<file path="src/rtl/bell_pkg.sv">
`timescale 1ns/1ps
// Types and helpers shared by the bell button front end and the bell player.
package bell_pkg;

  localparam int N_BTN = 4;

  typedef logic [1:0] btn_id_t;

  typedef enum logic {
    ST_IDLE,
    ST_OFFER
  } fe_state_t;

  // Lowest set index wins, so btn1 (id 0) has the highest priority.
  function automatic btn_id_t lowest_set(input logic [N_BTN-1:0] mask);
    btn_id_t id;
    id = '0;
    for (int k = N_BTN - 1; k >= 0; k--) begin
      if (mask[k]) begin
        id = btn_id_t'(k);
      end
    end
    return id;
  endfunction

  function automatic logic [N_BTN-1:0] id_onehot(input btn_id_t id);
    logic [N_BTN-1:0] oh;
    oh = '0;
    oh[id] = 1'b1;
    return oh;
  endfunction

endpackage

</file>
<file path="src/rtl/btn_debounce.sv">
`timescale 1ns/1ps
// One button: metastability synchroniser followed by a consecutive-cycle debounce
// counter that only accepts a new level after DEB_CYCLES steady disagreeing samples.
module btn_debounce
  import bell_pkg::*;
#(
  parameter int DEB_CYCLES  = 1_000_000,
  parameter int SYNC_STAGES = 2
) (
  input  logic clk,
  input  logic _rst,
  input  logic raw,
  output logic level
);

  localparam int CNT_W = $clog2(DEB_CYCLES + 1);
  localparam logic [CNT_W-1:0] CNT_LAST = CNT_W'(DEB_CYCLES - 1);

  logic [SYNC_STAGES-1:0] sync_reg;
  logic                   s;
  logic [CNT_W-1:0]       cnt_reg;
  logic [CNT_W-1:0]       cnt_next;
  logic                   level_reg;
  logic                   level_next;

  always_ff @(posedge clk or negedge _rst) begin
    if (!_rst) begin
      sync_reg <= '0;
    end else begin
      sync_reg[0] <= raw;
      for (int k = 1; k < SYNC_STAGES; k++) begin
        sync_reg[k] <= sync_reg[k-1];
      end
    end
  end

  assign s = sync_reg[SYNC_STAGES-1];

  // Any agreeing sample restarts the count; acceptance also restarts it.
  always_comb begin
    cnt_next   = '0;
    level_next = level_reg;
    if (s != level_reg) begin
      if (cnt_reg == CNT_LAST) begin
        level_next = s;
      end else begin
        cnt_next = cnt_reg + 1'b1;
      end
    end
  end

  always_ff @(posedge clk or negedge _rst) begin
    if (!_rst) begin
      cnt_reg   <= '0;
      level_reg <= 1'b0;
    end else begin
      cnt_reg   <= cnt_next;
      level_reg <= level_next;
    end
  end

  assign level = level_reg;

endmodule

</file>
<file path="src/rtl/bell_btn_frontend.sv">
`timescale 1ns/1ps
// Door-bell button front end: debounces four buttons, latches presses into a
// pending mask and offers them one at a time, by priority, to the bell player.
module bell_btn_frontend
  import bell_pkg::*;
#(
  parameter int DEB_CYCLES  = 1_000_000,
  parameter int SYNC_STAGES = 2
) (
  input  logic             clk,
  input  logic             _rst,
  input  logic             btn1,
  input  logic             btn2,
  input  logic             btn3,
  input  logic             btn4,
  output logic             req_valid,
  output logic [1:0]       req_id,
  input  logic             req_ready,
  output logic [N_BTN-1:0] btn_level,
  output logic [N_BTN-1:0] pending
);

  logic [N_BTN-1:0] raw_vec;
  logic [N_BTN-1:0] lvl_d_reg;
  logic [N_BTN-1:0] press;
  logic [N_BTN-1:0] clr;
  logic [N_BTN-1:0] pending_reg;
  logic [N_BTN-1:0] pending_next;
  fe_state_t        state_reg;
  fe_state_t        state_next;
  btn_id_t          req_id_reg;
  btn_id_t          req_id_next;
  logic             req_valid_c;

  assign raw_vec = {btn4, btn3, btn2, btn1};

  for (genvar gi = 0; gi < N_BTN; gi++) begin : g_btn
    btn_debounce #(
      .DEB_CYCLES  (DEB_CYCLES),
      .SYNC_STAGES (SYNC_STAGES)
    ) u_deb (
      .clk   (clk),
      ._rst  (_rst),
      .raw   (raw_vec[gi]),
      .level (btn_level[gi])
    );
  end

  // Rising edge of the debounced level only; a held button yields one press.
  assign press = btn_level & ~lvl_d_reg;

  always_comb begin
    state_next  = state_reg;
    req_id_next = req_id_reg;
    clr         = '0;
    req_valid_c = 1'b0;
    case (state_reg)
      ST_IDLE: begin
        if (|pending_reg) begin
          req_id_next = lowest_set(pending_reg);
          state_next  = ST_OFFER;
        end
      end
      ST_OFFER: begin
        req_valid_c = 1'b1;
        if (req_ready) begin
          clr        = id_onehot(req_id_reg);
          state_next = ST_IDLE;
        end
      end
      default: begin
        state_next = ST_IDLE;
      end
    endcase
    // A press landing on the accept cycle re-arms the same button.
    pending_next = (pending_reg & ~clr) | press;
  end

  always_ff @(posedge clk or negedge _rst) begin
    if (!_rst) begin
      state_reg   <= ST_IDLE;
      req_id_reg  <= '0;
      pending_reg <= '0;
      lvl_d_reg   <= '0;
    end else begin
      state_reg   <= state_next;
      req_id_reg  <= req_id_next;
      pending_reg <= pending_next;
      lvl_d_reg   <= btn_level;
    end
  end

  assign req_valid = req_valid_c;
  assign req_id    = req_id_reg;
  assign pending   = pending_reg;

endmodule

</file>
<file path="config.mk">
export PLATFORM = asap7
export DESIGN_NAME = bell_btn_frontend
export DESIGN_NICKNAME = d
export VERILOG_FILES = /design/src/rtl/bell_pkg.sv /design/src/rtl/btn_debounce.sv /design/src/rtl/bell_btn_frontend.sv
export SDC_FILE = /design/constraint.sdc
export NUM_CORES = 1
export LEC_CHECK = 0
export BUFFER_PORTS_ARGS = -buffer_cell BUFx2_ASAP7_75t_R
export CORE_UTILIZATION = 45
export CORNER = TC
export CTS_CLUSTER_SIZE = 16
export DETAILED_ROUTE_END_ITERATION = 10
export PLACE_DENSITY = 0.72
export SLEW_MARGIN = 20
export SYNTH_ARGS = -nofsm -noshare
export SYNTH_HDL_FRONTEND = slang
export SYNTH_SLANG_ARGS = --single-unit
</file>
<file path="constraint.sdc">
# times in ps, capacitances in fF
create_clock -name clk -period 340 [get_ports clk]
set_input_delay 102 -clock clk [delete_from_list [all_inputs] [get_ports clk]]
set_output_delay 102 -clock clk [all_outputs]
set_load 2 [all_outputs]
</file>
==> results of run 1 <==
-- power by group through the flow --
stage | Combinational, W | Sequential (W) | Clock [W]
after floorplan | 0.0000254 | 0.000222 | 0
after global placement | 0.0000348 | 0.000223 | 0
after detailed placement | 0.0000351 | 0.000223 | 0
after CTS | 0.0000352 | 0.000216 | 0.000194
after global routing | 0.0000379 | 0.000216 | 0.000205
final | 0.0000353 | 0.000216 | 0.000188
-- critical path: cells and delay by family (launching register included) --
family / cells / cell delay (ps)
buf+inv: 2 / 65
flops: 1 / 88
-- stage by stage --
step / hold WS (ps) / utilization / setup slack (ps)
final: 30.1 / 0.514 / 17.1
after global routing: 23.1 / 0.514 / 7.46
after CTS: 27.9 / 0.514 / 15.5
after detailed placement: 47.6 / 0.504 / 26.9
after global placement: 46.7 / 0.504 / 30.3
after floorplan: 46.6 / - / 50.5
-- layout by cell type, fill, tap and decap left out, types with 2 or more instances in the layout --
cell type and count:
NAND2x1 30, AND3x1 43, OR4x1 31, TIEHIx1 103
AND2x2 13, OA21x2 9, OA211x2 7, BUFx2 16
BUFx4 9, OA31x2 3, OR5x1 9, AO21x1 5
INVx1 44, AND5x1 5, DFFASRHQNx1 103, AOI21x1 9
BUFx3 5, OR3x1 37, XOR2x2 12, AO22x1 4
AO31x2 2, OR2x2 20, OAI21x1 30, NOR3x1 4
XNOR2x2 6, NOR2x1 9, AND4x1 10, INVx4 2
INVx3 2
-- cells by family after synthesis --
group,after synthesis
flip-flops,103
AND/OR/NAND/NOR,213
buffers and inverters,63
other,1
XOR/XNOR,18
AO/OA/AOI/OAI,71
-- worst min path at each step --
stage                            endpoint  slack, ps
4_1_cts        g_btn[2].u_deb.sync_reg[0]         28
2_1_floorplan  g_btn[0].u_deb.sync_reg[1]         47
6_report       g_btn[2].u_deb.sync_reg[0]         30
3_5_place_dp   g_btn[1].u_deb.sync_reg[1]         48
3_3_place_gp   g_btn[3].u_deb.sync_reg[1]         47
5_1_grt        g_btn[3].u_deb.sync_reg[0]         23
-- area by class of cell --
cell class              instances  area (µm²)
tie cells                     103        4.51
well taps                      94        2.74
inverters                      44        1.92
fillers                       809        79.0
multi-input cells             302        31.6
repair buffers                 23        1.95
clock inverters                 6       0.539
flip-flops and latches        103        39.0
clock buffers                  10        1.09
-- metal layers --
metal / wire, µm / vias to the layer above / share of wire / GRT usage
M1: - / 1777 / - / -
M2: 426 / 2647 / 0.36 / 0.149
M3: 641 / 219 / 0.55 / 0.145
M4: 91 / 22 / 0.077 / 0.0220
M5: 16 / 0 / 0.014 / 0.0123
M6: 0 / 0 / 0 / 0
M7: 0 / - / 0 / 0
-- synth_stat cells, types with 2 or more instances --
library cell / instances
NOR3x1: 4
NAND2x1: 30
INVx1: 44
OR5x1: 9
NOR2x1: 9
AO31x2: 2
AND2x2: 13
AND3x1: 43
OAI21x1: 30
AOI21x1: 9
BUFx2: 15
AND4x1: 10
XNOR2x2: 6
OA211x2: 7
AO21x1: 5
OA21x2: 9
BUFx3: 3
AND5x1: 5
DFFASRHQNx1: 103
OA31x2: 3
OR2x2: 20
XOR2x2: 12
OR4x1: 31
OR3x1: 37
AO22x1: 4
==> impl_metrics.toml, run 1 <==
[sta]
setup_viol_count_final = 0
finalHoldViolations = 0
tightest_slew_ps = 105
fin_crit_ps = 323
slew_headroom = 0.672
tns_ps = 0
finalMaxSlewViolations = 0
clock-skew-final_ps = 4.77
clock.fmax_mhz = 3100
min_period_over_period = 0.950
rsz0062_at_grt = "no"

[drt]
finalWirelength_um = 1180
drt_iter0_drc = 98
vias = 4665
drc = 0
routedWlPerCell_um = 1.72
dr.pass1.iters = 4
viasPerCell = 6.81
ant_nets = 0

[floorplanning]
rows = 47
initial_core_util = 0.456
die-area_um2 = 220
io_pins = 18
die_h_um = 14.8
coreArea_um2 = 162
die_w_um = 14.8

[global_route]
grt.total_usage = 0.0677
grt-ovfl-total = 0
grt_pass1_wl_um = 2020
grt_max_degree = 45
grt_pass1_vias = 4390

[critical_path]
r2r_slack_ps = 19
cp_max_fo = 8
crit_start = "state_reg"
cp.required_ps = 238
worst_path_max_delay_cell = "DFFASRHQNx1"
path_cells = "INVx1 > BUFx2"
start_kind = "register"
worstReg2RegEnd = "g_btn[1].u_deb.cnt_reg[9]"
max_stage_delay_ps = 88
reg2reg_from = "g_btn[1].u_deb.cnt_reg[0]"
worstPathArrival_ps = 221
rr_worst_depth = 4
crit_path_end = "req_valid"
path_class = "register to output pin"
end_kind = "output pin"

[yosys]
synth-seq-area-share = 0.527
yosys.area.top_type = "DFFASRHQNx1"
synth.area.top_cells = "DFFASRHQNx1 (53%), AND3x1 (5.1%), OAI21x1 (4.7%), OR3x1 (4.4%), OR4x1 (4.3%)"
syn-instance-count = 469
synth_comb_area_leader = "simple AND/OR/NAND/NOR gates"
syn_area_um2 = 74.1
synth_compound_area_frac = 0.117
synth_fa_ha_area_frac = 0
synth-simple-area-share = 0.270
ys_seq_elements = 103
syn_avg_cell_area_um2 = 0.158
synth_ff_type = "DFFASRHQNx1"
async_reset_ff_frac = 1.00
synth_cell_types = 31
synth_warnings = 1
synth_xor_area_frac = 0.0389
synth_top_area_frac = 0.527

[power_and_ir_drop]
p_clk_frac = 0.429
p_leak_nw = 52.9
powerDensity_nw_per_um2 = 5270
seq_power_share = 0.491
peakVddDrop_uv = 2220
power.total_w = 0.000440
p_int_w = 0.000288
p_comb_frac = 0.080
power_switching_w = 0.000152
switching_share = 0.345

[cells_and_area]
syn2layout_area_growth_pct = 12.5
instances_no_fill = 685
layout-drive-gt1-share = 0.190
nets = 593
stdcell_area_um2 = 83.4
largest_reg_flops = 80
antenna-diode-count = 0

[cts]
clock_latency_ps = 68
cts_resized = 0
postCtsSetupBuffers = 0
clock_path_buffers = 2
postCtsHoldBufs = 0
cts_made_buffers = 9
path_clk_slew_ps = 30
tritoncts = "done"
htreeDepth = 3
root_buffer = "BUFx4"
clock-sinks = 103

[outcome]
status = "finished clean"

[place]
port_buffers = 17
dp.cells = 669
gp_congestion = 0.544
placed_cell_area_um2 = 81.8
dp_hpwl_um = 853

[min_path]
min_from = "btn3"
hold-path-cell-count = 1
hp-class = "input port to register"

[run]
drv_cap = 0
Power figures use the tool's default switching activity.
==> inputs of run 2 (changes only) <==
--- a/config.mk
+++ b/config.mk
@@ -10,6 +10,7 @@
 export CORNER = TC
 export CTS_CLUSTER_SIZE = 16
 export DETAILED_ROUTE_END_ITERATION = 10
+export GPL_TIMING_DRIVEN = 0
 export PLACE_DENSITY = 0.72
 export SLEW_MARGIN = 20
 export SYNTH_ARGS = -nofsm -noshare
==> impl_metrics.toml, run 2 (synthesis gave the netlist of run 1 again) <==
[sta]
rsz0062_at_grt = "no"
tns_ps = 0
min_period_over_period = 0.920
slew_headroom = 0.775
tightest_slew_ps = 71.9
finalHoldViolations = 0
fin_crit_ps = 313
clock.fmax_mhz = 3200
finalMaxSlewViolations = 0
clock-skew-final_ps = 4.82
setup_viol_count_final = 0
hold_slack_ps = 31.3

[drt]
finalWirelength_um = 1240
ant_nets = 0
viasPerCell = 6.96
drc = 0
dr.pass1.iters = 4
vias = 4861
routedWlPerCell_um = 1.77
drt_iter0_drc = 87

[power_and_ir_drop]
p_leak_nw = 55.3
peakVddDrop_uv = 2090
powerDensity_nw_per_um2 = 5140

[floorplanning]
rows = 47
coreArea_um2 = 162
die_w_um = 14.8
die_h_um = 14.8
die-area_um2 = 220
io_pins = 18
initial_core_util = 0.456

[global_route]
grt_max_degree = 48
grt.total_usage = 0.0701
grt_pass1_vias = 4423
grt-ovfl-total = 0
grt_pass1_wl_um = 2070

[cts]
cts_made_buffers = 9
clock_latency_ps = 67
root_buffer = "BUFx4"
postCtsSetupBuffers = 0
postCtsHoldBufs = 0
clock-sinks = 103
tritoncts = "done"
path_clk_slew_ps = 28
htreeDepth = 3
clock_path_buffers = 2
cts_resized = 0

[min_path]
min_from = "btn4"
hp-class = "input port to register"

[cells_and_area]
layout_common_cells = "DFFASRHQNx1 (103), TIEHIx1 (103), INVx1 (44)"
fillerInstances = 799
syn2layout_area_growth_pct = 14.4
largest_reg_flops = 80
layout-drive-gt1-share = 0.207
nets = 608
antenna-diode-count = 0

[critical_path]
crit_start = "g_btn[0].u_deb.cnt_reg[0]"
worstPathArrival_ps = 362
path_class = "register to register"
crit_buf_inv = 1
cp_max_fo = 10
worst_path_max_delay_cell = "DFFASRHQNx1"
path_cells = "OR4x1 > OR3x1 > BUFx3 > OAI21x1 > AND4x1"
cpLargestDelayFamily = "simple AND/OR/NAND/NOR gates"
max_stage_delay_ps = 82
cp.required_ps = 390
start_kind = "register"
reg2reg_from = "g_btn[0].u_deb.cnt_reg[0]"
end_kind = "register"

[place]
port_buffers = 17
dp_hpwl_um = 898
gp_congestion = 0.518

[run]
drv_cap = 0

[outcome]
status = "finished clean"
run 2: changes by cell type in the layout (fill, tap and decap cells not counted):
cell and delta:
BUFx10 -1, INVx4 -2, BUFx16f +1, BUFx24 +1
BUFx3 -2, BUFx2 +17, INVx3 -2, BUFx4 +1
run 2: area by class of cell:
| cell class | count | area [µm²] | area share |
|---|---|---|---|
| flip-flops and latches | 103 | 39.0 | 0.460 |
| tie cells | 103 | 4.51 | 0.0531 |
| inverters | 44 | 1.92 | 0.0227 |
| well taps | 94 | 2.74 | 0.0323 |
| repair buffers | 19 | 2.03 | 0.0239 |
| clock inverters | 2 | 0.219 | 0.00258 |
| clock buffers | 12 | 1.24 | 0.0146 |
| multi-input cells | 302 | 31.6 | 0.373 |
| plain buffers | 19 | 1.50 | 0.0177 |
run 2: per-layer routing:
metal  routed length [µm]  global-route usage
M3                    670               0.148
M6                      0                   0
M2                    466               0.157
M5                     15              0.0125
M7                      0                   0
M4                     86              0.0227
run 2: path summary, 6_finish.rpt:
path                                              end  slack [ps]  depth (start not counted)
setup / recovery           g_btn[0].u_deb.cnt_reg[18]          27                          5
hold / removal             g_btn[3].u_deb.sync_reg[0]          31                          1
setup reg to reg           g_btn[0].u_deb.cnt_reg[18]          27                          5
hold reg to reg            g_btn[2].u_deb.sync_reg[1]          45                          1
max in group asynchronous  g_btn[3].u_deb.cnt_reg[11]         182                          3
min in group asynchronous   g_btn[2].u_deb.cnt_reg[4]          39                          1
run 2: power by group:
| part | internal, W | leakage, nW | total (W) | switching [W] |
|---|---|---|---|---|
| combinational | 0.0000136 | 38.6 | 0.0000392 | 0.0000255 |
| clock | 0.0000676 | 1.73 | 0.000181 | 0.000113 |
| sequential | 0.000210 | 14.9 | 0.000215 | 0.00000564 |
| total | 0.000291 | 55.3 | 0.000436 | 0.000145 |
run 2: through the flow:
step           instances   util  total power (W)  area, µm²  setup WS (ps)
6_report             698  0.522         0.000436       84.8           27.3
5_1_grt              698  0.522         0.000452       84.8           15.9
4_1_cts              698  0.522         0.000439       84.8           24.7
3_5_place_dp         684  0.513         0.000261       83.4           27.1
3_3_place_gp         682  0.508         0.000258       82.6           32.3
2_1_floorplan        571      -         0.000247       78.6           50.5
==> inputs of run 3 (changes only) <==
--- a/config.mk
+++ b/config.mk
@@ -11,7 +11,8 @@
 export CTS_CLUSTER_SIZE = 16
 export DETAILED_ROUTE_END_ITERATION = 10
 export GPL_TIMING_DRIVEN = 0
-export PLACE_DENSITY = 0.72
+export MAX_ROUTING_LAYER = M5
+export PLACE_DENSITY = 0.69
 export SLEW_MARGIN = 20
 export SYNTH_ARGS = -nofsm -noshare
 export SYNTH_HDL_FRONTEND = slang
==> impl_metrics.toml, run 3 (synthesis gave the netlist of run 1 again) <==
[outcome]
status = "finished clean"

[cts]
postCtsSetupBuffers = 0
path_clk_slew_ps = 32
clock_latency_ps = 68
cts_made_buffers = 9
clock-sinks = 103
clock_path_buffers = 2
postCtsHoldBufs = 0
root_buffer = "BUFx4"
htreeDepth = 3
tritoncts = "done"
cts_resized = 0

[cells_and_area]
nets = 608
syn2layout_area_growth_pct = 15.1
largest_reg_flops = 80
layout-drive-gt1-share = 0.210
instances_no_fill = 700
layout_common_cells = "DFFASRHQNx1 (103), TIEHIx1 (103), INVx1 (44)"
fin_util = 0.525
antenna-diode-count = 0

[drt]
drt_iter0_drc = 99
routedWlPerCell_um = 1.80
ant_nets = 0
viasPerCell = 6.84
finalWirelength_um = 1260
drc = 0
dr.pass1.iters = 3
vias = 4788

[floorplanning]
die_h_um = 14.8
die_w_um = 14.8
rows = 47
die-area_um2 = 220
coreArea_um2 = 162
io_pins = 18
initial_core_util = 0.456

[sta]
min_period_over_period = 0.935
finalMaxSlewViolations = 0
rsz0062_at_grt = "no"
tns_ps = 0
clock-skew-final_ps = 5.98
fin_crit_ps = 318
slew_headroom = 0.746
clock.fmax_mhz = 3140
setup_viol_count_final = 0
tightest_slew_ps = 81.4
finalHoldViolations = 0

[power_and_ir_drop]
powerDensity_nw_per_um2 = 5170
peakVddDrop_uv = 2400
p_leak_nw = 55.3

[global_route]
grt-ovfl-total = 0
grt_max_degree = 48
grt_pass1_vias = 4525
grt_pass1_wl_um = 2120
grt.total_usage = 0.0937

[critical_path]
cp_max_fo = 10
reg2reg_from = "g_btn[0].u_deb.cnt_reg[0]"
end_kind = "register"
rr_worst_depth = 5
worst_path_max_delay_cell = "DFFASRHQNx1"
max_stage_delay_ps = 83
worstReg2RegEnd = "g_btn[0].u_deb.cnt_reg[17]"
path_class = "register to register"
crit_buf_inv = 1
r2r_slack_ps = 22
cpLargestDelayFamily = "simple AND/OR/NAND/NOR gates"
start_kind = "register"
cp.required_ps = 390
worstPathArrival_ps = 368
path_cells = "OR4x1 > OR3x1 > BUFx3 > OAI21x1 > AND4x1"

[place]
port_buffers = 17
gp_congestion = 0.533
dp.cells = 684
dp_hpwl_um = 882

[min_path]
min_from = "btn4"
hold-path-cell-count = 1
hp-class = "input port to register"
hold_end = "g_btn[3].u_deb.sync_reg[0]"

[run]
drv_cap = 0
==> run 3: worst register-to-register path: stages (launching register included) <==
cell and delay [ps]:
DFFASRHQNx1 83, OR4x1 66, OR3x1 57, BUFx3 41, OAI21x1 20, AND4x1 32
==> run 3: power by group <==
| group | internal (W) | switching, W |
|---|---|---|
| registers | 0.000210 | 0.00000568 |
| clock network | 0.0000624 | 0.000124 |
| logic | 0.0000136 | 0.0000257 |
| total | 0.000286 | 0.000156 |
==> run 3: area by class of cell <==
| cell class | instances | area [µm²] |
|---|---|---|
| multi-input combinational | 302 | 31.6 |
| tap | 94 | 2.74 |
| sequential | 103 | 39.0 |
| timing repair buffer | 19 | 2.03 |
| buffer | 19 | 1.50 |
| fill | 817 | 77.1 |
| tie | 103 | 4.51 |
| clock buffer | 11 | 1.06 |
| inverter | 44 | 1.92 |
| clock inverter | 5 | 0.904 |
==> run 3: how the worst max path moves through the flow <==
stage                                   start                    endpoint  slack (ps)  cells after the start
detailed placement  g_btn[0].u_deb.cnt_reg[0]  g_btn[0].u_deb.cnt_reg[14]          23                      5
finish              g_btn[0].u_deb.cnt_reg[0]  g_btn[0].u_deb.cnt_reg[17]          22                      5
CTS                                 state_reg                   req_valid          22                      3
floorplan           g_btn[3].u_deb.cnt_reg[0]  g_btn[3].u_deb.cnt_reg[18]          51                      6
global route                        state_reg                   req_valid          12                      3
global placement    g_btn[0].u_deb.cnt_reg[0]  g_btn[0].u_deb.cnt_reg[14]          31                      5
==> run 3: per-layer routing <==
layer  wire, µm  up-vias  part of all wire  global-route usage
M4           71       26             0.056              0.0222
M1            -     1807                 -                   -
M6            0        0                 0                   -
M2          501     2777              0.40               0.162
M3          668      178              0.53               0.152
M7            0        -                 0                   -
M5           17        0             0.014              0.0143
==> run 3: per-stage QoR <==
stage	hold slack [ps]	total power, W	worst slack, ps	area (µm²)
after global placement	47.2	0.000258	30.9	82.6
after detailed placement	47.0	0.000262	23.5	83.4
after floorplan	46.6	0.000247	50.5	78.6
final	28.6	0.000441	22.0	85.3
after global routing	22.2	0.000460	12.0	85.3
after CTS	26.7	0.000446	22.1	85.3
